The PDK used here is IHP SG13G2 with a modified .lib file: the timing, capacitance and power values were changed, while the .lef, .gds and wire RC files are unchanged. All results below are for the modified .lib, and differ from what the original PDK gives.

==> config.mk <==
export PLATFORM = ihp-sg13g2
export DESIGN_NAME = bcd_nibble_select
export DESIGN_NICKNAME = d
export VERILOG_FILES = /design/src/rtl/bcd_nibble_select.sv
export SDC_FILE = /design/constraint.sdc
export NUM_CORES = 1
export LEC_CHECK = 0
export BUFFER_PORTS_ARGS = -buffer_cell sg13g2_buf_4
export CAP_MARGIN = 20
export CORE_ASPECT_RATIO = 1.25
export CORE_MARGIN = 20
export CORE_UTILIZATION = 59
export DETAILED_ROUTE_END_ITERATION = 6
export LIB_FILES = /design/modified/sg13g2_stdcell_typ_1p20V_25C.lib
export PLACE_DENSITY = 0.81
export SLEW_MARGIN = 20
export SYNTH_ARGS = -nofsm -noshare
export SYNTH_HDL_FRONTEND = slang
export SYNTH_SLANG_ARGS = --single-unit
export TNS_END_PERCENT = 20
==> constraint.sdc <==
create_clock -name clk -period 2.05 [get_ports clk]
set_clock_uncertainty 0.2 [all_clocks]
set_input_delay 0.1025 -clock clk [delete_from_list [all_inputs] [get_ports clk]]
set_output_delay 0.1025 -clock clk [all_outputs]
set_load 0.02 [all_outputs]
==> src/rtl/bcd_nibble_select.sv <==
// Two-digit display formatter: shows an 8-bit switch value as hex or as decimal
// tens/ones (double-dabble), with a debounced push-button toggling the mode.
//   state   | meaning
//   IDLE    | waiting for sw or mode to differ from the last displayed job
//   CONVERT | double-dabble, one bit per cycle for 8 cycles
//   UPDATE  | register display outputs for the finished job
module bcd_nibble_select #(
  parameter int DEBOUNCE_CYCLES = 120000
) (
  input  logic       clk,
  input  logic       rst,
  input  logic [7:0] sw,
  input  logic       switch,
  output logic [3:0] nibbleMS,
  output logic [3:0] nibbleLS,
  output logic       decimalMode,
  output logic       overflow,
  output logic       busy
);

  localparam int CW = $clog2(DEBOUNCE_CYCLES);
  localparam logic [CW-1:0] DB_LAST = CW'(DEBOUNCE_CYCLES - 1);

  typedef enum logic [1:0] {IDLE, CONVERT, UPDATE} state_t;

  state_t state, state_nxt;

  logic [7:0]    sw_meta, sw_sync;
  logic          btn_meta, btn_sync;
  logic [CW-1:0] db_cnt;
  logic          btn_db, btn_db_d;
  logic [7:0]    last_value;
  logic          last_mode;
  logic [19:0]   work, work_adj;
  logic [2:0]    iter;
  logic          start;

  always_ff @(posedge clk or posedge rst) begin
    if (rst) begin
      sw_meta  <= '0;
      sw_sync  <= '0;
      btn_meta <= 1'b0;
      btn_sync <= 1'b0;
    end else begin
      sw_meta  <= sw;
      sw_sync  <= sw_meta;
      btn_meta <= switch;
      btn_sync <= btn_meta;
    end
  end

  // Any sample agreeing with the debounced level restarts the count.
  always_ff @(posedge clk or posedge rst) begin
    if (rst) begin
      db_cnt      <= '0;
      btn_db      <= 1'b0;
      btn_db_d    <= 1'b0;
      decimalMode <= 1'b0;
    end else begin
      if (btn_sync == btn_db) begin
        db_cnt <= '0;
      end else if (db_cnt == DB_LAST) begin
        btn_db <= btn_sync;
        db_cnt <= '0;
      end else begin
        db_cnt <= db_cnt + 1'b1;
      end
      btn_db_d <= btn_db;
      if (btn_db && !btn_db_d) decimalMode <= ~decimalMode;
    end
  end

  assign start = (sw_sync != last_value) || (decimalMode != last_mode);

  always_ff @(posedge clk or posedge rst) begin
    if (rst) state <= IDLE;
    else     state <= state_nxt;
  end

  always_comb begin
    state_nxt = state;
    case (state)
      IDLE:    if (start) state_nxt = decimalMode ? CONVERT : UPDATE;
      CONVERT: if (iter == 3'd7) state_nxt = UPDATE;
      UPDATE:  state_nxt = IDLE;
      default: state_nxt = IDLE;
    endcase
  end

  always_comb begin
    busy = (state == CONVERT);
  end

  always_comb begin
    work_adj = work;
    if (work[19:16] >= 4'd5) work_adj[19:16] = work[19:16] + 4'd3;
    if (work[15:12] >= 4'd5) work_adj[15:12] = work[15:12] + 4'd3;
    if (work[11:8]  >= 4'd5) work_adj[11:8]  = work[11:8]  + 4'd3;
  end

  always_ff @(posedge clk or posedge rst) begin
    if (rst) begin
      last_value <= '0;
      last_mode  <= 1'b0;
      work       <= '0;
      iter       <= '0;
      nibbleMS   <= '0;
      nibbleLS   <= '0;
      overflow   <= 1'b0;
    end else begin
      case (state)
        IDLE: begin
          if (start) begin
            last_value <= sw_sync;
            last_mode  <= decimalMode;
            work       <= {12'd0, sw_sync};
            iter       <= '0;
          end
        end
        CONVERT: begin
          work <= work_adj << 1;
          iter <= iter + 3'd1;
        end
        UPDATE: begin
          if (last_mode) begin
            nibbleMS <= work[15:12];
            nibbleLS <= work[11:8];
            overflow <= (work[19:16] != 4'd0);
          end else begin
            nibbleMS <= last_value[7:4];
            nibbleLS <= last_value[3:0];
            overflow <= 1'b0;
          end
        end
        default: ;
      endcase
    end
  end

endmodule
==> ihp-sg13g2_excerpts/config.mk <==
# Some lines of ihp-sg13g2/config.mk
# A value set with ?= is a default, which the design's own settings replace.
export DONT_USE_CELLS += \
sg13g2_lgcp_1 \
sg13g2_sighold \
sg13g2_slgcp_1 \
sg13g2_dfrbp_2
export IO_PLACER_V ?= Metal2
export IO_PLACER_H ?= Metal3
export CORE_MARGIN ?= 17.5
export PLACE_DENSITY ?= 0.65
export MIN_ROUTING_LAYER    ?= Metal2
export MAX_ROUTING_LAYER    ?= Metal5
==> ihp-sg13g2_excerpts/tech.lef <==
# Some lines of ihp-sg13g2/lef/sg13g2_tech.lef
LAYER Metal1
  TYPE ROUTING ;
  DIRECTION HORIZONTAL ;
  PITCH 0.42 ;
  WIDTH 0.16 ;
END Metal1
LAYER Metal2
  TYPE ROUTING ;
  DIRECTION VERTICAL ;
  PITCH 0.48 ;
  WIDTH 0.20 ;
END Metal2
LAYER Metal3
  TYPE ROUTING ;
  DIRECTION HORIZONTAL ;
  PITCH 0.42 ;
  WIDTH 0.20 ;
END Metal3
LAYER Metal4
  TYPE ROUTING ;
  DIRECTION VERTICAL ;
  PITCH 0.48 ;
  WIDTH 0.20 ;
END Metal4
LAYER Metal5
  TYPE ROUTING ;
  DIRECTION HORIZONTAL ;
  PITCH 0.42 ;
  WIDTH 0.20 ;
END Metal5
# Some lines of ihp-sg13g2/lef/sg13g2_stdcell.lef
SITE CoreSite
  CLASS CORE ;
  SIZE 0.48 BY 3.78 ;
END CoreSite
==> ihp-sg13g2_excerpts/setRC.tcl <==
# Some lines of ihp-sg13g2/setRC.tcl
# kohm/um and pF/um, for estimates until the routed wires are extracted.
set_layer_rc -layer Metal2 -resistance 2.53519E-03 -capacitance 1.69121E-04
set_layer_rc -layer Metal3 -resistance 1.54329E-03 -capacitance 1.82832E-04
set_layer_rc -layer Metal4 -resistance 6.31424E-04 -capacitance 1.66454E-04
set_layer_rc -layer Metal5 -resistance 6.84051E-04 -capacitance 8.57431E-05
set_wire_rc -signal -resistance 2.07259E-03 -capacitance 1.73072E-04
set_wire_rc -clock -resistance 2.48603E-03 -capacitance 1.44812E-04
==> ihp-sg13g2_excerpts/modified/cells.lib <==
/* modified .lib (not the original values) */
/* Excerpt of the modified library that the flow read. Cells: for some kinds of gate, the type with
   the most total area after synthesis of run 1. Some cells of the worst setup path after layout of
   run 1 are included. Some of that path's arcs have their delay table, with only the index points
   near the path's slews and loads. Further tables are examples, with their first few index points
   only. Everything else is left out. */
/* /design/modified/sg13g2_stdcell_typ_1p20V_25C.lib (modified) */
library (sg13g2_stdcell_typ_1p20V_25C) {
  delay_model : table_lookup;
  capacitive_load_unit (1,pf);
  leakage_power_unit : "1pW";
  time_unit : "1ns";
  voltage_unit : "1V";
  nom_voltage : 1.2;
  power_lut_template (POWER_7x7ds1) {
    variable_1 : input_transition_time;
    variable_2 : total_output_net_capacitance;
  }
  lu_table_template (TIMING_DELAY_7x7ds1) {
    variable_1 : input_net_transition;
    variable_2 : total_output_net_capacitance;
  }
  power_lut_template (passive_POWER_7x1ds1) {
    variable_1 : input_transition_time;
  }
  cell (sg13g2_a21oi_1) {
    area : 9.072;
    cell_leakage_power : 70.9757;
    pin (Y) {
      direction : "output";
      function : "!((A1*A2)+B1)";
      timing () {
        related_pin : "A1";
        timing_sense : negative_unate;
        timing_type : combinational;
        cell_rise (TIMING_DELAY_7x7ds1) {
          index_1 ("0.0186, 0.0966, 0.174");
          index_2 ("0.001, 0.0234");
          values ( \
            "0.059576, 0.226953", \
            "0.0922627, 0.268176", \
            "0.110155, 0.302834" \
          );
        }
      }
    }
    pin (A1) {
      direction : "input";
      capacitance : 0.00220016;
    }
    pin (A2) {
      direction : "input";
      capacitance : 0.00222613;
    }
    pin (B1) {
      direction : "input";
      capacitance : 0.00210115;
    }
  }
  cell (sg13g2_and2_1) {
    area : 9.072;
    cell_leakage_power : 78.4377;
    pin (X) {
      direction : "output";
      function : "(A*B)";
      timing () {
        related_pin : "A";
        timing_sense : positive_unate;
        timing_type : combinational;
        cell_rise (TIMING_DELAY_7x7ds1) {
          index_1 ("0.0186, 0.0966, 0.174");
          index_2 ("0.001, 0.0234");
          values ( \
            "0.0662975, 0.135082", \
            "0.0984872, 0.168245", \
            "0.119611, 0.190195" \
          );
        }
      }
    }
    pin (A) {
      direction : "input";
      capacitance : 0.00195777;
    }
    pin (B) {
      direction : "input";
      capacitance : 0.00195281;
    }
  }
  cell (sg13g2_buf_1) {
    area : 7.2576;
    pin (X) {
      direction : "output";
      function : "A";
      timing () {
        related_pin : "A";
        timing_sense : positive_unate;
        timing_type : combinational;
        cell_fall (TIMING_DELAY_7x7ds1) {
          index_1 ("0.0186, 0.0966, 0.174");
          index_2 ("0.001, 0.0234");
          values ( \
            "0.06113, 0.125154", \
            "0.0991583, 0.164878", \
            "0.122288, 0.189618" \
          );
        }
      }
    }
    pin (A) {
      direction : "input";
      capacitance : 0.00187861;
    }
  }
  cell (sg13g2_buf_4) {
    area : 14.5152;
    pin (X) {
      direction : "output";
      function : "A";
      timing () {
        related_pin : "A";
        timing_sense : positive_unate;
        timing_type : combinational;
        cell_rise (TIMING_DELAY_7x7ds1) {
          index_1 ("0.0966, 0.174");
          index_2 ("0.001, 0.0936");
          values ( \
            "0.130572, 0.219651", \
            "0.1648, 0.256747" \
          );
        }
      }
    }
    pin (A) {
      direction : "input";
      capacitance : 0.00307278;
    }
  }
  cell (sg13g2_buf_8) {
    area : 23.5872;
    cell_leakage_power : 284.003;
    pin (X) {
      direction : "output";
      function : "A";
    }
    pin (A) {
      direction : "input";
      capacitance : 0.0071096;
    }
  }
  cell (sg13g2_dfrbpq_1) {
    area : 48.9888;
    cell_leakage_power : 188.891;
    pin (Q) {
      direction : "output";
      function : "IQ";
      timing () {
        related_pin : "CLK";
        timing_sense : non_unate;
        timing_type : rising_edge;
        cell_fall (TIMING_DELAY_7x7ds1) {
          index_1 ("0.0186, 0.0966");
          index_2 ("0.001, 0.0234, 0.039");
          values ( \
            "0.121885, 0.165203, 0.192547", \
            "0.151596, 0.195014, 0.222466" \
          );
        }
      }
    }
    pin (CLK) {
      direction : "input";
      capacitance : 0.00268659;
      internal_power () {
        rise_power (passive_POWER_7x1ds1) {
          index_1 ("0.0186, 0.0966");
          values ( \
            "0.0148027, 0.0142851" \
          );
        }
      }
    }
    pin (D) {
      direction : "input";
      capacitance : 0.00137703;
    }
    pin (RESET_B) {
      direction : "input";
      capacitance : 0.00493406;
    }
    ff (IQ,IQN) {
      clear : "RESET_B'";
      clocked_on : "CLK";
      next_state : "D";
    }
  }
  cell (sg13g2_inv_1) {
    area : 5.4432;
    cell_leakage_power : 32.1316;
    pin (Y) {
      direction : "output";
      function : "!(A)";
      timing () {
        related_pin : "A";
        timing_sense : negative_unate;
        timing_type : combinational;
        cell_rise (TIMING_DELAY_7x7ds1) {
          index_1 ("0.0186, 0.0966");
          index_2 ("0.0234, 0.039, 0.0648");
          values ( \
            "0.0942356, 0.142232, 0.221462", \
            "0.141391, 0.1913, 0.270786" \
          );
        }
      }
    }
    pin (A) {
      direction : "input";
      capacitance : 0.00240866;
    }
  }
  cell (sg13g2_mux2_1) {
    area : 18.144;
    cell_leakage_power : 187.218;
    pin (X) {
      direction : "output";
      function : "(!S*A0)+(S*A1)";
      timing () {
        related_pin : "A0";
        timing_sense : positive_unate;
        timing_type : combinational;
        cell_rise (TIMING_DELAY_7x7ds1) {
          index_1 ("0.0186, 0.0966, 0.174");
          index_2 ("0.001, 0.0234");
          values ( \
            "0.0839835, 0.159055", \
            "0.121735, 0.19716", \
            "0.147425, 0.2238" \
          );
        }
      }
    }
    pin (A0) {
      direction : "input";
      capacitance : 0.00208541;
    }
    pin (A1) {
      direction : "input";
      capacitance : 0.00216346;
    }
    pin (S) {
      direction : "input";
      capacitance : 0.00378773;
    }
  }
  cell (sg13g2_nand2_1) {
    area : 7.2576;
    cell_leakage_power : 36.5605;
    pin (Y) {
      direction : "output";
      function : "!(A*B)";
    }
    pin (A) {
      direction : "input";
      capacitance : 0.00230874;
    }
    pin (B) {
      direction : "input";
      capacitance : 0.0023825;
    }
  }
  cell (sg13g2_nand2b_1) {
    area : 9.072;
    pin (Y) {
      direction : "output";
      function : "!(!A_N*B)";
      timing () {
        related_pin : "A_N";
        timing_sense : positive_unate;
        timing_type : combinational;
        cell_fall (TIMING_DELAY_7x7ds1) {
          index_1 ("0.0186, 0.0966, 0.174");
          index_2 ("0.001, 0.0234");
          values ( \
            "0.0814454, 0.206292", \
            "0.123316, 0.248933", \
            "0.149292, 0.275296" \
          );
        }
      }
    }
    pin (A_N) {
      direction : "input";
      capacitance : 0.00179374;
    }
    pin (B) {
      direction : "input";
      capacitance : 0.0024203;
    }
  }
  cell (sg13g2_nor2_1) {
    area : 7.2576;
    cell_leakage_power : 39.8033;
    pin (Y) {
      direction : "output";
      function : "!(A+B)";
      timing () {
        related_pin : "A";
        timing_sense : negative_unate;
        timing_type : combinational;
        cell_rise (TIMING_DELAY_7x7ds1) {
          index_1 ("0.0186, 0.0966");
          index_2 ("0.001, 0.0234, 0.039");
          values ( \
            "0.0331388, 0.136604, 0.20753", \
            "0.0518324, 0.161192, 0.232356" \
          );
        }
      }
      internal_power () {
        related_pin : "B";
        rise_power (POWER_7x7ds1) {
          index_1 ("0.0186, 0.0966, 0.174");
          index_2 ("0.001, 0.0234, 0.039");
          values ( \
            "0.00171762, 0.00203889, 0.00204082", \
            "0.00165348, 0.00184412, 0.00187143", \
            "0.00177197, 0.00182711, 0.00184175" \
          );
        }
      }
    }
    pin (A) {
      direction : "input";
      capacitance : 0.00209807;
    }
    pin (B) {
      direction : "input";
      capacitance : 0.00201415;
    }
  }
  cell (sg13g2_o21ai_1) {
    area : 9.072;
    cell_leakage_power : 50.656;
    pin (Y) {
      direction : "output";
      function : "!((A1+A2)*B1)";
      timing () {
        related_pin : "A1";
        timing_sense : negative_unate;
        timing_type : combinational;
        cell_rise (TIMING_DELAY_7x7ds1) {
          index_1 ("0.0186, 0.0966");
          index_2 ("0.001, 0.0234");
          values ( \
            "0.090236, 0.301896", \
            "0.12872, 0.345643" \
          );
        }
      }
    }
    pin (A1) {
      direction : "input";
      capacitance : 0.00340527;
    }
    pin (A2) {
      direction : "input";
      capacitance : 0.00337401;
    }
    pin (B1) {
      direction : "input";
      capacitance : 0.00324173;
    }
  }
  cell (sg13g2_or2_1) {
    area : 9.072;
    cell_leakage_power : 43.6601;
    pin (X) {
      direction : "output";
      function : "(A+B)";
      timing () {
        related_pin : "A";
        timing_sense : positive_unate;
        timing_type : combinational;
        cell_rise (TIMING_DELAY_7x7ds1) {
          index_1 ("0.0186, 0.0966, 0.174");
          index_2 ("0.001, 0.0234");
          values ( \
            "0.0535484, 0.116224", \
            "0.0888539, 0.152027", \
            "0.111622, 0.175621" \
          );
        }
      }
    }
    pin (A) {
      direction : "input";
      capacitance : 0.00224656;
    }
    pin (B) {
      direction : "input";
      capacitance : 0.00209038;
    }
  }
  cell (sg13g2_xnor2_1) {
    area : 14.5152;
    cell_leakage_power : 87.6452;
    pin (Y) {
      direction : "output";
      function : "!(A^B)";
      timing () {
        related_pin : "A";
        timing_sense : non_unate;
        timing_type : combinational;
        cell_rise (TIMING_DELAY_7x7ds1) {
          index_1 ("0.0186, 0.0966");
          index_2 ("0.001, 0.0234, 0.039");
          values ( \
            "0.0674512, 0.231155, 0.34267", \
            "0.101603, 0.271043, 0.38301" \
          );
        }
      }
      internal_power () {
        related_pin : "B";
        rise_power (POWER_7x7ds1) {
          index_1 ("0.0186, 0.0966, 0.174");
          index_2 ("0.001, 0.0234");
          values ( \
            "0.00731829, 0.00728787", \
            "0.00700807, 0.00715311", \
            "0.00701321, 0.00716594" \
          );
        }
      }
    }
    pin (A) {
      direction : "input";
      capacitance : 0.00427256;
    }
    pin (B) {
      direction : "input";
      capacitance : 0.00386712;
    }
  }
}
(results with the modified .lib)
* Word-level counts from Yosys, hierarchy flattened
Cells that the tools add are included.
** Storage, ports and cells
- Bits in registers :: 81
- Bits of input ports :: 11
- Output and inout port bits :: 11
** Cells by class
- Add/sub/neg operators :: 5
- Order comparisons :: 3
- Equality and inequality tests :: 9
- Multiplexer cells :: 16
- Bitwise gates (word level) :: 2
- Reduce and logical (&&, ||, !) cells :: 10
** Operators by type and width (count)
- 20-bit one-hot mux with 2 select lines :: 1
- 17-bit two-way mux :: 2
- 20-bit two-way mux :: 1
- 17-bit by 1-bit adder with 17-bit output (second input constant) :: 1
- 17-bit equality test (second input constant) :: 1
- 4-bit two-way mux :: 4
- 4-bit by 3-bit >= comparator with 1-bit output (second input constant) :: 3
- 4-bit by 2-bit adder with 4-bit output (second input constant) :: 2
- 8-bit inequality test :: 1
- 2-bit AND reduction :: 4
- 2-bit two-way mux :: 3
- 3-bit two-way mux :: 2
- 3-bit one-hot mux with 2 select lines :: 1
- 2-bit one-hot mux with 2 select lines :: 1
- 4-bit nonzero test :: 1
- 3-bit by 1-bit adder with 3-bit output (second input constant) :: 1
- 3-bit by 2-bit adder with 3-bit output (second input constant) :: 1
- 3-bit equality test (second input constant) :: 1
- 2-bit by 1-bit equality test with 1-bit output (second input constant) :: 1
- 2-bit equality test (second input constant) :: 1
- 2-bit logical NOT :: 1
- 2-bit by 1-bit inequality test with 1-bit output (second input constant) :: 1
- 2-bit inequality test (second input constant) :: 1
- 1-bit NOT :: 2
- other kinds (7) :: 7

* Logic depth before layout (Yosys ltp)
Gate-level depths: netlist of run 1.
- Word-level depth :: 4
- Gate-level depth with buffers :: 8
- Depth with buffers taken out :: 5

* Worst setup path before layout of run 1
No wires, ideal clock.
- Path type :: register -> register
- Start point :: register decimalMode
- End point :: register last_mode
- Arrival time :: 0.928 ns
- Data required time :: 1.752 ns
- Setup slack :: 0.824 ns
- Stages on the path, launching flop included :: 6
- Period minus slack after synthesis :: 1.226 ns
- Cell sequence :: dfrbpq_1 -> xnor2_1 -> nand3_1 -> or3_1 -> nand2_1 -> mux2_2
** On the way
- Longest elaborated chain between the ends :: 3
** Ends and longest elaborated chain
- from (decl) :: line 16 : output logic decimalMode,
- from (signal assigned) :: line 69 : if (btn_db && !btn_db_d) decimalMode <= ~decimalMode;
- 1-bit inequality test :: line 73 : assign start = (sw_sync != last_value) || (decimalMode != last_mode);
- 1-bit logical OR :: line 73
- 2-bit AND reduction (no line)
- to (signal assigned) :: line 115 : last_mode <= decimalMode;
- to (decl) :: line 33 : logic last_mode;
Several ways; a longest one is shown, not always the timed one.
A chain may end at the register's enable or synchronous reset.

* Worst setup path in the final report of run 1
- Start point :: register state[1]
- End point :: output busy
** On the way
- Longest elaborated chain between the ends :: 1
** Ends and longest elaborated chain
- from (decl) :: line 26 : state_t state, state_nxt;
- from (signal assigned) :: line 77 : else state <= state_nxt;
- 2-bit by 1-bit equality test with 1-bit output :: line 91 : busy = (state == CONVERT);
- to (decl) :: line 18 : output logic busy
Every way passes these cells.

* Cells and area after synthesis of run 1, for the excerpt's cell types
** Cells by type
- dfrbpq_1 :: count 81, area of all instances 3968.1 µm²
- xnor2_1 :: count 24, area of all instances 348.4 µm²
- nor2_1 :: count 40, area of all instances 290.3 µm²
- o21ai_1 :: count 29, area of all instances 263.1 µm²
- mux2_1 :: count 12, area of all instances 217.7 µm²
- a21oi_1 :: count 21, area of all instances 190.5 µm²
- inv_1 :: count 26, area of all instances 141.5 µm²
- nand2_1 :: count 19, area of all instances 137.9 µm²
- buf_8 :: count 4, area of all instances 94.3 µm²
- and2_1 :: count 8, area of all instances 72.6 µm²
- buf_1 :: count 8, area of all instances 58.1 µm²
- nand2b_1 :: count 4, area of all instances 36.3 µm²
- or2_1 :: count 3, area of all instances 27.2 µm²
- buf_4 :: count 1, area of all instances 14.5 µm²
- other types (17) :: count 61, area of all instances 713.0 µm²
- all cells :: count 341, area of all instances 6573.5 µm²

* Worst setup path after layout of run 1, arc by arc
Loads are pin plus wire capacitance. Wire resistance can move a delay away from a plain table lookup.
** Launch
- Path type :: register -> output
- Launch clock arrival :: 0.3705 ns
** Arcs
- dfrbpq_1 :: timing arc CLK->Q, transitions rise->fall, input wire delay 0.0000 ns, input slew 0.0402 ns, fanout 3, load capacitance 0.0149 pF, cell delay 0.1568 ns, output arrival 0.5273 ns
- buf_1 :: timing arc A->X, transitions fall->fall, input wire delay 0.0003 ns, input slew 0.0425 ns, fanout 7, load capacitance 0.0199 pF, cell delay 0.1272 ns, output arrival 0.6548 ns
- nand2b_1 :: timing arc A_N->Y, transitions fall->fall, input wire delay 0.0002 ns, input slew 0.0812 ns, fanout 5, load capacitance 0.0179 pF, cell delay 0.2094 ns, output arrival 0.8644 ns
- buf_1 :: timing arc A->X, transitions fall->fall, input wire delay 0.0001 ns, input slew 0.1546 ns, fanout 6, load capacitance 0.0192 pF, cell delay 0.1709 ns, output arrival 1.0354 ns
- inv_1 :: timing arc A->Y, transitions fall->rise, input wire delay 0.0002 ns, input slew 0.0811 ns, fanout 6, load capacitance 0.0294 pF, cell delay 0.1510 ns, output arrival 1.1865 ns
- buf_4 :: timing arc A->X, transitions rise->rise, input wire delay 0.0003 ns, input slew 0.1428 ns, fanout 1, load capacitance 0.0231 pF, cell delay 0.1725 ns, output arrival 1.3594 ns
** At the end point
- Arrival time :: 1.3598 ns
- Data required time :: 1.7475 ns
- Setup slack :: 0.3877 ns

(results with the modified .lib)
==> results of run 1 <==
## per-layer routing
layer | track usage | part of all wire | up-vias
Metal5 | 0 | 0 | -
Metal4 | 0.00638 | 0.080 | 0
Metal3 | 0.0931 | 0.34 | 131
Metal2 | 0.233 | 0.58 | 1252
Metal1 | - | - | 1384
## repair_timing
item / in CTS / in global routing
endpoints found under the setup margin: 0 / 0
endpoints found under the hold margin: 21 / 0
hold buffers: 20 / 0
## through the flow
step	hold slack [ns]	total power, uW	utilization	cells
2_1_floorplan	-0.0720	3570	-	341
3_3_place_gp	-0.0557	3680	0.647	376
3_5_place_dp	-0.0539	3700	0.647	376
4_1_cts	0.0457	4720	0.734	428
5_1_grt	0.0331	4860	0.734	428
6_report	0.0460	4720	0.734	428
## power by group
part           switching (uW)  internal [uW]
Sequential               77.8           3190
Combinational             226            202
Clock                     409            612
Total                     713           4010
## sequential cells by signal, indices dropped and copies added, names as in the netlist
| name | flops |
|---|---|
| btn_sync | 1 |
| btn_meta | 1 |
| nibbleMS | 4 |
| overflow | 1 |
| work | 20 |
| sw_meta | 8 |
| decimalMode | 1 |
| sw_sync | 8 |
| last_value | 8 |
| btn_db | 1 |
| db_cnt | 17 |
| iter | 3 |
| last_mode | 1 |
| nibbleLS | 4 |
| state | 2 |
| btn_db_d | 1 |
## tightest hold or removal path: stages, from the launching register on
cell and delay (ns):
dfrbpq_1 0.14, nor2_1 0.04, a21oi_1 0.04
## cell families after synthesis
family	count (synthesis)	synth area share
AOI/OAI and AO/OA	66	0.102
muxes	13	0.0362
buffers and inverters	41	0.0505
DFF	81	0.604
and+or+nand+nor	111	0.144
xor gates and xnor gates	29	0.0640
## worst max-delay path by stage
stage	from	to	slack, ns	cells past startpoint
floorplan	rst	btn_db$_DFFE_PP0P_	0.13	1
global placement	db_cnt[0]$_DFF_PP0_	db_cnt[16]$_DFF_PP0_	0.63	5
detailed placement	db_cnt[2]$_DFF_PP0_	db_cnt[16]$_DFF_PP0_	0.61	5
CTS	state[1]$_DFFE_PP0P_	busy	0.39	5
global route	state[1]$_DFFE_PP0P_	busy	0.24	5
finish	state[1]$_DFFE_PP0P_	busy	0.39	5
## placed cells by master, fill, tap and decap left out, types with 8 or more instances in the layout
cell type and count:
nand2_1 19, nor2_1 40, buf_1 29, nor3_1 10, mux2_1 12, a21oi_1 21, buf_4 37, inv_1 26
o21ai_1 29, xnor2_1 24, dlygate4sd3_1 20, nand3_1 9, a221oi_1 9, buf_8 16, dfrbpq_1 81, and2_1 8
## cell type report
class,instances,area [um2]
Fill cell,423,2830
Multi-Input combinational cell,219,2270
Timing Repair Buffer,70,842
Inverter,26,142
Clock buffer,32,610
Sequential cell,81,3970
==> flow_metrics.env, run 1 <==
export IMPL_hold_end="nibbleMS[0]$_DFFE_PP0P_"
export IMPL_required_ns=1.75
export IMPL_final_area_um2=7830
export IMPL_vias_per_cell=6.46
export IMPL_start_util=0.616
export IMPL_fin_tns_setup_ns=0
export IMPL_cts_tree="done"
export IMPL_postRouteAntennaNets=0
export IMPL_powerDensity_nw_per_um2=602
export IMPL_fin_crit_ns=1.66
export IMPL_place_hpwl_um=7630
export IMPL_place_congestion=0.484
export IMPL_worstSetupEndpointType="primary output"
export IMPL_worstHoldStart="nibbleMS[0]$_DFFE_PP0P_"
export IMPL_totalWireLength_um=11200
export IMPL_min_delay_path_depth=2
export IMPL_rsz0062_at_grt="no"
export IMPL_synth_cell_type_count=31
export IMPL_grt_pass1_vias=2728
export IMPL_postPlaceCellArea_um2=6900
export IMPL_drt_pass1_iter_count=4
export IMPL_crit_fanout=7
export IMPL_fp_row_count=30
export IMPL_status="complete, but fails checks"
export IMPL_r2r_start="db_cnt[0]$_DFF_PP0_"
export IMPL_cts_root_buf="buf_4"
export IMPL_tap_cell_count=0
export IMPL_drive_above_1_share=0.131
export IMPL_report_final_slew_viol_count=0
export IMPL_worst_path_buf_inv=4
export IMPL_min_path_type="flip-flop to flip-flop"
export IMPL_cts_path_max_buffers=2
export IMPL_synthesis_instances=341
export IMPL_drtIter0Drc=185
export IMPL_clk_pin_slew_ns=0.04
export IMPL_dieArea_um2=21200
export IMPL_cts_sinks=81
export IMPL_peakVddDrop_uv=6200
export IMPL_cts_resized=0
export IMPL_avgSynthCellArea_um2=19.3
export IMPL_drt_metal2_wl_um=6500
export IMPL_yosysTopAreaCellShare=0.604
export IMPL_cts_setup_buffers=0
export IMPL_r2r_end="db_cnt[16]$_DFF_PP0_"
export IMPL_crit_path_cell_trace="buf_1, nand2b_1, buf_1, inv_1, buf_4"
export IMPL_relSlewSlack=0.820
export IMPL_max_freq_mhz=602
export IMPL_cpMaxStageDelayCell="nand2b_1"
export IMPL_drv_fanout=1
export IMPL_wl_metal4_um=898
export IMPL_setup_violations=0
export IMPL_synth_seq_cells=81
export IMPL_cpPeakStageDelay_ns=0.21
export IMPL_yosysSeqAreaShare=0.604
export IMPL_grt_pass1_wl_um=17900
export IMPL_clock_latency_ns=0.37
export IMPL_die_w_um=134
export IMPL_synthTopCellsByCount="dfrbpq_1 (81), nor2_1 (40), o21ai_1 (29)"
export IMPL_avgRoutedWirePerCell_um=26.2
export IMPL_antenna_found_initial=0
export IMPL_yosysWarnings=1
export IMPL_path_delay_family="buffers and inverters"
export IMPL_hold_violations=0
export IMPL_rr_worst_depth=5
export IMPL_fp_dieH_um=158
export IMPL_violations="fanout limit"
export IMPL_nets=426
export IMPL_dpl_worst_slack_ns=0.609
export IMPL_leakage_uw=0.132
export IMPL_worstMarginPinSlew_ns=0.451
export IMPL_yosysMostFrequentCell="dfrbpq_1"
export IMPL_grt_max_degree=17
export IMPL_grt_ovfl_total=0
export IMPL_area_growth_pct=19.2
export IMPL_n_antenna_cell=0
export IMPL_synthesis_area_um2=6570
export IMPL_reg2reg_slack_ns=0.53
export IMPL_maxCapViolCount=0
export IMPL_cts_buffers=17
export IMPL_wl_metal3_um=3830
export IMPL_port_buffers=21
export IMPL_arrival_ns=1.36
export IMPL_ios=22
export IMPL_crit_type="flip-flop to primary output"
export IMPL_yosys_most_used_dff="dfrbpq_1"
export IMPL_yosys_area_top_type="dfrbpq_1"
export IMPL_cp_common_cell="buf_1"
export IMPL_post_route_period_util=0.811
export IMPL_vias=2767
export IMPL_synth_area_top_cells="dfrbpq_1 (60%), xnor2_1 (5.3%), nor2_1 (4.4%)"
export IMPL_htree_levels=4
export IMPL_syn_nets=352
export IMPL_drc=0
export IMPL_core_area_um2=10700
export IMPL_finalWorstSetupSlack_ns=0.388
export IMPL_grt_use_total=0.0782
export IMPL_start_kind="flip-flop"
Power figures use the tool's default switching activity.
==> run 2, diff against run 1 <==
Settings changed: CORE_UTILIZATION 59 to 53, PLACE_DENSITY 0.81 to 0.77.
Clock period 2.05 ns to 1.38 ns, I/O delays scaled along.
(results with the modified .lib)
==> run 2 against run 1 <==
Net effect: the run ends with fanout limit, setup timing unresolved; flip-flop and latch count stayed put; critical path depth is the same; hold slack worse by 0.011 ns; non-clock buffer count grew 10; clock power grew 47%; final cell count up 2.3%; routed wire length fell by 2.3%; power up 49%; clock-buffer cell count unchanged; core utilization is 6.9 points lower; die area rose by 8.1%.
==> flow_metrics.env, run 2 (synthesized netlist as in run 1, its figures left out) <==
export IMPL_status="complete, but fails checks"
export IMPL_violations="fanout limit, setup timing"
export IMPL_cts_buffers=17
export IMPL_rr_worst_depth=5
export IMPL_ios=22
export IMPL_fp_dieH_um=165
export IMPL_totalWireLength_um=11000
export IMPL_power_frac_comb=0.092
export IMPL_final_cell_mix="dfrbpq_1 (69), nor2_1 (40), buf_4 (37), buf_1 (30), o21ai_1 (29)"
export IMPL_setup_violations=2
export IMPL_maxCapViolCount=0
export IMPL_switching_power_uw=1050
export IMPL_use_metal4=0.000835
export IMPL_drtIter0Drc=157
export IMPL_max_freq_mhz=708
export IMPL_grt_pass1_vias=2588
export IMPL_avgRoutedWirePerCell_um=25.0
export IMPL_start_util=0.547
export IMPL_top_usage_layer="Metal2"
export IMPL_antenna_found_initial=0
export IMPL_drt_pass1_iter_count=4
export IMPL_worstSetupEndpointType="flip-flop"
export IMPL_endpoint="work[2]$_DFFE_PP0P_"
export IMPL_min_path_type="primary input to flip-flop"
export IMPL_p_int_uw=5980
export IMPL_die_w_um=140
export IMPL_hold_violations=0
export IMPL_crit_path_cell_trace="xnor2_1, nand4_1, or3_1, and2_2, a221oi_1"
export IMPL_report_final_slew_viol_count=0
export IMPL_arrival_ns=1.44
export IMPL_cts_sinks=81
export IMPL_port_buffers=21
export IMPL_finalWorstSetupSlack_ns=-0.0315
export IMPL_grt_use_total=0.0645
export IMPL_largest_reg_flops=20
export IMPL_htree_levels=4
export IMPL_cts_root_buf="buf_4"
export IMPL_post_route_util=0.665
export IMPL_drive_above_1_share=0.185
export IMPL_nets=436
export IMPL_grt_use_metal2=0.187
export IMPL_cts_tree="done"
export IMPL_post_route_period_util=1.02
export IMPL_power_frac_seq=0.695
export IMPL_worstMarginPinSlew_ns=0.287
export IMPL_fp_row_count=32
export IMPL_cpMaxStageDelayCell="nand4_1"
export IMPL_grt_ovfl_total=0
export IMPL_relSlewSlack=0.886
export IMPL_place_hpwl_um=7140
export IMPL_reg2reg_slack_ns=-0.03
export IMPL_vias_per_cell=6.18
export IMPL_leakage_uw=0.181
export IMPL_cts_path_max_buffers=2
export IMPL_clock_latency_ns=0.36
export IMPL_min_delay_path_depth=2
export IMPL_clkPwrFrac=0.214
export IMPL_grt_max_degree=17
export IMPL_powerDensity_nw_per_um2=880
export IMPL_tap_cell_count=0
export IMPL_gr_usage_metal3=0.0849
export IMPL_final_common_cell="dfrbpq_1"
export IMPL_drc=0
export IMPL_peakVddDrop_uv=7240
export IMPL_cpPeakStageDelay_ns=0.23
export IMPL_place_congestion=0.481
export IMPL_regMostFlops="work"
export IMPL_vias=2708
export IMPL_critPathLaunch="sw_sync[7]$_DFF_PP0_"
export IMPL_reg_top3="work (20), db_cnt (17)"
export IMPL_total_power_uw=7030
export IMPL_clk_pin_slew_ns=0.04
export IMPL_crit_fanout=7
export IMPL_required_ns=1.40
export IMPL_r2r_start="sw_sync[7]$_DFF_PP0_"
export IMPL_swShare=0.149
export IMPL_dieArea_um2=23000
export IMPL_crit_type="flip-flop to flip-flop"
export IMPL_start_kind="flip-flop"
export IMPL_r2r_end="work[2]$_DFFE_PP0P_"
export IMPL_core_area_um2=12000
export IMPL_n_antenna_cell=0
export IMPL_rsz0062_at_grt="yes"
export IMPL_fin_crit_ns=1.41
export IMPL_area_growth_pct=21.6
export IMPL_postRouteAntennaNets=0
export IMPL_drv_fanout=1
export IMPL_grt_pass1_wl_um=16500
-- run 2: worst max-delay path, delay by kind of cell (launching register included) --
kind	cells	cell delay (ns)
AO/OA/AOI/OAI	1	0.22
XOR/XNOR	1	0.11
flip-flops	1	0.15
AND/OR/NAND/NOR	3	0.58
-- run 2: per-stage QoR --
stage / setup TNS, ns / cell area [um2] / setup slack, ns / hold WS (ns) / cells
finish: -0.0349 / 7990 / -0.0315 / 0.0348 / 438
global route: -0.796 / 7990 / -0.0752 / 0.00660 / 438
CTS: 0 / 7880 / 0.00193 / 0.0132 / 431
detailed placement: 0 / 6930 / 0.0212 / -0.0552 / 378
global placement: 0 / 6930 / 0.0572 / -0.0554 / 378
floorplan: 0 / 6580 / 0.154 / -0.106 / 341
-- run 2: power groups by stage --
stage                     sequential, uW  combinational [uW]  clock (uW)
after CTS                           4860                 620        1520
after global placement              4900                 582           0
after floorplan                     4920                 370           0
final                               4880                 643        1500
after detailed placement            4910                 592           0
after global routing                4900                 711        1630
-- run 2: final cells by class --
cell class,instances,area [um2]
Inverter,26,147
Fill cell,509,4030
Sequential cell,81,3990
Timing Repair Buffer,80,960
Multi-Input combinational cell,219,2290
Clock buffer,32,610
-- run 2: what timing repair did --
item / 4_1_cts / 5_1_grt
pin swaps: 0 / 12
hold buffers: 20 / 2
gates resized for setup: 3 / 17
endpoints found under the setup margin: 4 / 24
setup buffers: 1 / 5
endpoints found under the hold margin: 34 / 2
-- run 2: worst min-delay path by stage --
| stage | start | end | slack, ns |
|---|---|---|---|
| 6_report | sw[3] | sw_meta[3]$_DFF_PP0_ | 0.03 |
| 5_1_grt | sw[3] | sw_meta[3]$_DFF_PP0_ | 0.007 |
| 4_1_cts | sw[5] | sw_meta[5]$_DFF_PP0_ | 0.01 |
| 3_5_place_dp | sw_meta[2]$_DFF_PP0_ | sw_sync[2]$_DFF_PP0_ | -0.06 |
| 3_3_place_gp | sw_meta[2]$_DFF_PP0_ | sw_sync[2]$_DFF_PP0_ | -0.06 |
| 2_1_floorplan | switch | btn_meta$_DFF_PP0_ | -0.11 |
-- run 2: per-layer routing --
layer / vias to the layer above / wire length, um
Metal5: - / 0
Metal4: 0 / 611
Metal3: 91 / 3960
Metal1: 1398 / -
Metal2: 1219 / 6390
==> run 3, diff against run 2 <==
Settings changed: CORE_UTILIZATION 53 to 64, PLACE_DENSITY 0.77 to 0.87.
Clock period 1.38 ns to 1.7 ns, I/O delays scaled along.
(results with the modified .lib)
==> run 3 against run 2 <==
Net effect: power fell by 19%; combinational power decreased by 19%; critical endpoint is now db_cnt[15]$_DFF_PP0_; largest power group unchanged; register-to-register slack gained 0.13 ns; the run ends with hold timing, fanout limit unresolved; sequential power fell by 19%; sequential share of layout area grew 0.89 points; highest routed layer unchanged.
==> flow_metrics.env, run 3 (synthesized netlist as in run 1, its figures left out) <==
export IMPL_powerDensity_nw_per_um2=731
export IMPL_min_delay_path_depth=0
export IMPL_port_buffers=21
export IMPL_arrival_ns=1.68
export IMPL_worstSetupEndpointType="flip-flop"
export IMPL_vias=2772
export IMPL_dieArea_um2=20000
export IMPL_reg2reg_slack_ns=0.10
export IMPL_peakVddDrop_uv=5570
export IMPL_path_delay_family="simple AND/OR/NAND/NOR gates"
export IMPL_leakage_uw=0.106
export IMPL_area_growth_pct=18.8
export IMPL_grt_max_degree=17
export IMPL_postRouteAntennaNets=0
export IMPL_violations="hold timing, fanout limit"
export IMPL_grt_use_total=0.0874
export IMPL_drt_pass1_iter_count=4
export IMPL_power_frac_seq=0.690
export IMPL_final_cells=425
export IMPL_grt_ovfl_total=0
export IMPL_start_util=0.665
export IMPL_fp_row_count=29
export IMPL_min_path_type="flip-flop to flip-flop"
export IMPL_totalWireLength_um=12000
export IMPL_fp_dieH_um=153
export IMPL_r2r_end="db_cnt[15]$_DFF_PP0_"
export IMPL_required_ns=1.78
export IMPL_final_common_cell="dfrbpq_1"
export IMPL_vias_per_cell=6.52
export IMPL_drc=0
export IMPL_cts_root_buf="buf_4"
export IMPL_die_w_um=131
export IMPL_status="complete, but fails checks"
export IMPL_antenna_found_initial=0
export IMPL_worstMarginPinSlew_ns=0.539
export IMPL_place_congestion=0.499
export IMPL_worst_path_buf_inv=0
export IMPL_fin_tns_setup_ns=0
export IMPL_clk_pin_slew_ns=0.05
export IMPL_ios=22
export IMPL_whs_ns=-0.000840
export IMPL_post_route_period_util=0.941
export IMPL_grt_pass1_vias=2785
export IMPL_report_final_slew_viol_count=0
export IMPL_setup_violations=0
export IMPL_maxCapViolCount=0
export IMPL_avgRoutedWirePerCell_um=28.2
export IMPL_rsz0062_at_grt="no"
export IMPL_drv_fanout=1
export IMPL_switching_power_uw=882
export IMPL_htree_levels=4
export IMPL_dp_cells=374
export IMPL_cpPeakStageDelay_ns=0.51
export IMPL_place_hpwl_um=7230
export IMPL_nets=423
export IMPL_tap_cell_count=0
export IMPL_final_cell_mix="dfrbpq_1 (81), nor2_1 (40), buf_4 (37), o21ai_1 (29)"
export IMPL_p_int_uw=4830
export IMPL_cts_path_max_buffers=2
export IMPL_regMostFlops="work"
export IMPL_relSlewSlack=0.785
export IMPL_hold_violations=1
export IMPL_crit_path_cell_trace="and4_1, nand4_1, nor4_1, xnor2_1, nor2_1"
export IMPL_drtIter0Drc=134
export IMPL_clkPwrFrac=0.219
export IMPL_fin_crit_ns=1.60
export IMPL_n_antenna_cell=0
export IMPL_grt_pass1_wl_um=19100
export IMPL_hold_end="btn_db_d$_DFF_PP0_"
export IMPL_largest_reg_flops=20
export IMPL_reg_top3="work (20), db_cnt (17)"
export IMPL_cts_tree="done"
export IMPL_max_freq_mhz=625
export IMPL_worstHoldStart="btn_db$_DFFE_PP0P_"
export IMPL_cpMaxStageDelayCell="nand4_1"
export IMPL_r2r_start="db_cnt[0]$_DFF_PP0_"
export IMPL_rr_worst_depth=5
export IMPL_start_kind="flip-flop"
export IMPL_cts_buffers=17
export IMPL_swShare=0.154
export IMPL_power_frac_comb=0.091
export IMPL_cts_sinks=81
export IMPL_crit_fanout=8
export IMPL_drive_above_1_share=0.139
export IMPL_crit_type="flip-flop to flip-flop"
export IMPL_clock_latency_ns=0.37
export IMPL_core_area_um2=9890
run 3: cell types whose count changed in the layout (fill, tap and decap cells not counted), moves of 2 or more:
| cell | delta |
|---|---|
| buf_1 | -5 |
| buf_2 | -4 |
| dlygate4sd3_1 | -3 |
| inv_1 | +2 |
| dfrbpq_1 | +12 |
| inv_2 | -2 |
| dfrbpq_2 | -12 |
run 3: final cells by class:
class	count	area, um2
Multi-Input combinational cell	219	2270
Timing Repair Buffer	67	815
Fill cell	324	2080
Sequential cell	81	3970
Clock buffer	32	610
Inverter	26	143
run 3: per-stage QoR:
| step | util | total power, uW | area [um2] | hold WS (ns) | worst slack (ns) |
|---|---|---|---|---|---|
| 3_3_place_gp | 0.696 | 4440 | 6890 | -0.0557 | 0.289 |
| 4_1_cts | 0.789 | 5710 | 7810 | 0.00437 | 0.172 |
| 5_1_grt | 0.789 | 5880 | 7810 | 0.00654 | 0.0196 |
| 6_report | 0.789 | 5710 | 7810 | -0.000840 | 0.101 |
| 3_5_place_dp | 0.696 | 4460 | 6890 | -0.0554 | 0.240 |
| 2_1_floorplan | - | 4300 | 6580 | -0.0895 | 0.474 |
run 3: how the worst max path moves through the flow:
stage | start | end | slack, ns | cells past startpoint
3_3_place_gp | sw_sync[0]$_DFF_PP0_ | work[12]$_DFFE_PP0P_ | 0.29 | 6
5_1_grt | db_cnt[0]$_DFF_PP0_ | db_cnt[15]$_DFF_PP0_ | 0.02 | 5
3_5_place_dp | last_value[0]$_DFFE_PP0P_ | work[12]$_DFFE_PP0P_ | 0.24 | 6
6_report | db_cnt[0]$_DFF_PP0_ | db_cnt[15]$_DFF_PP0_ | 0.10 | 5
2_1_floorplan | decimalMode$_DFFE_PP0P_ | last_mode$_DFFE_PP0P_ | 0.47 | 5
4_1_cts | state[0]$_DFFE_PP0P_ | busy | 0.17 | 3
run 3: metal layers:
metal   track usage  up-vias  wire length [um]
Metal1            -     1369                 -
Metal2        0.255     1280              6850
Metal3        0.104      123              4090
Metal4       0.0133        0              1040
Metal5            0        -                 0
run 3: power groups by stage:
| stage | logic, uW | registers, uW | clock network, uW |
|---|---|---|---|
| floorplan | 300 | 4000 | 0 |
| global placement | 474 | 3960 | 0 |
| detailed placement | 487 | 3980 | 0 |
| CTS | 518 | 3940 | 1250 |
| global route | 577 | 3960 | 1340 |
| finish | 521 | 3940 | 1250 |
run 3: repair_timing:
item	4_1_cts	5_1_grt
setup buffers	0	0
hold buffers	19	0
resized for setup	0	0
hold endpoints to repair	32	0
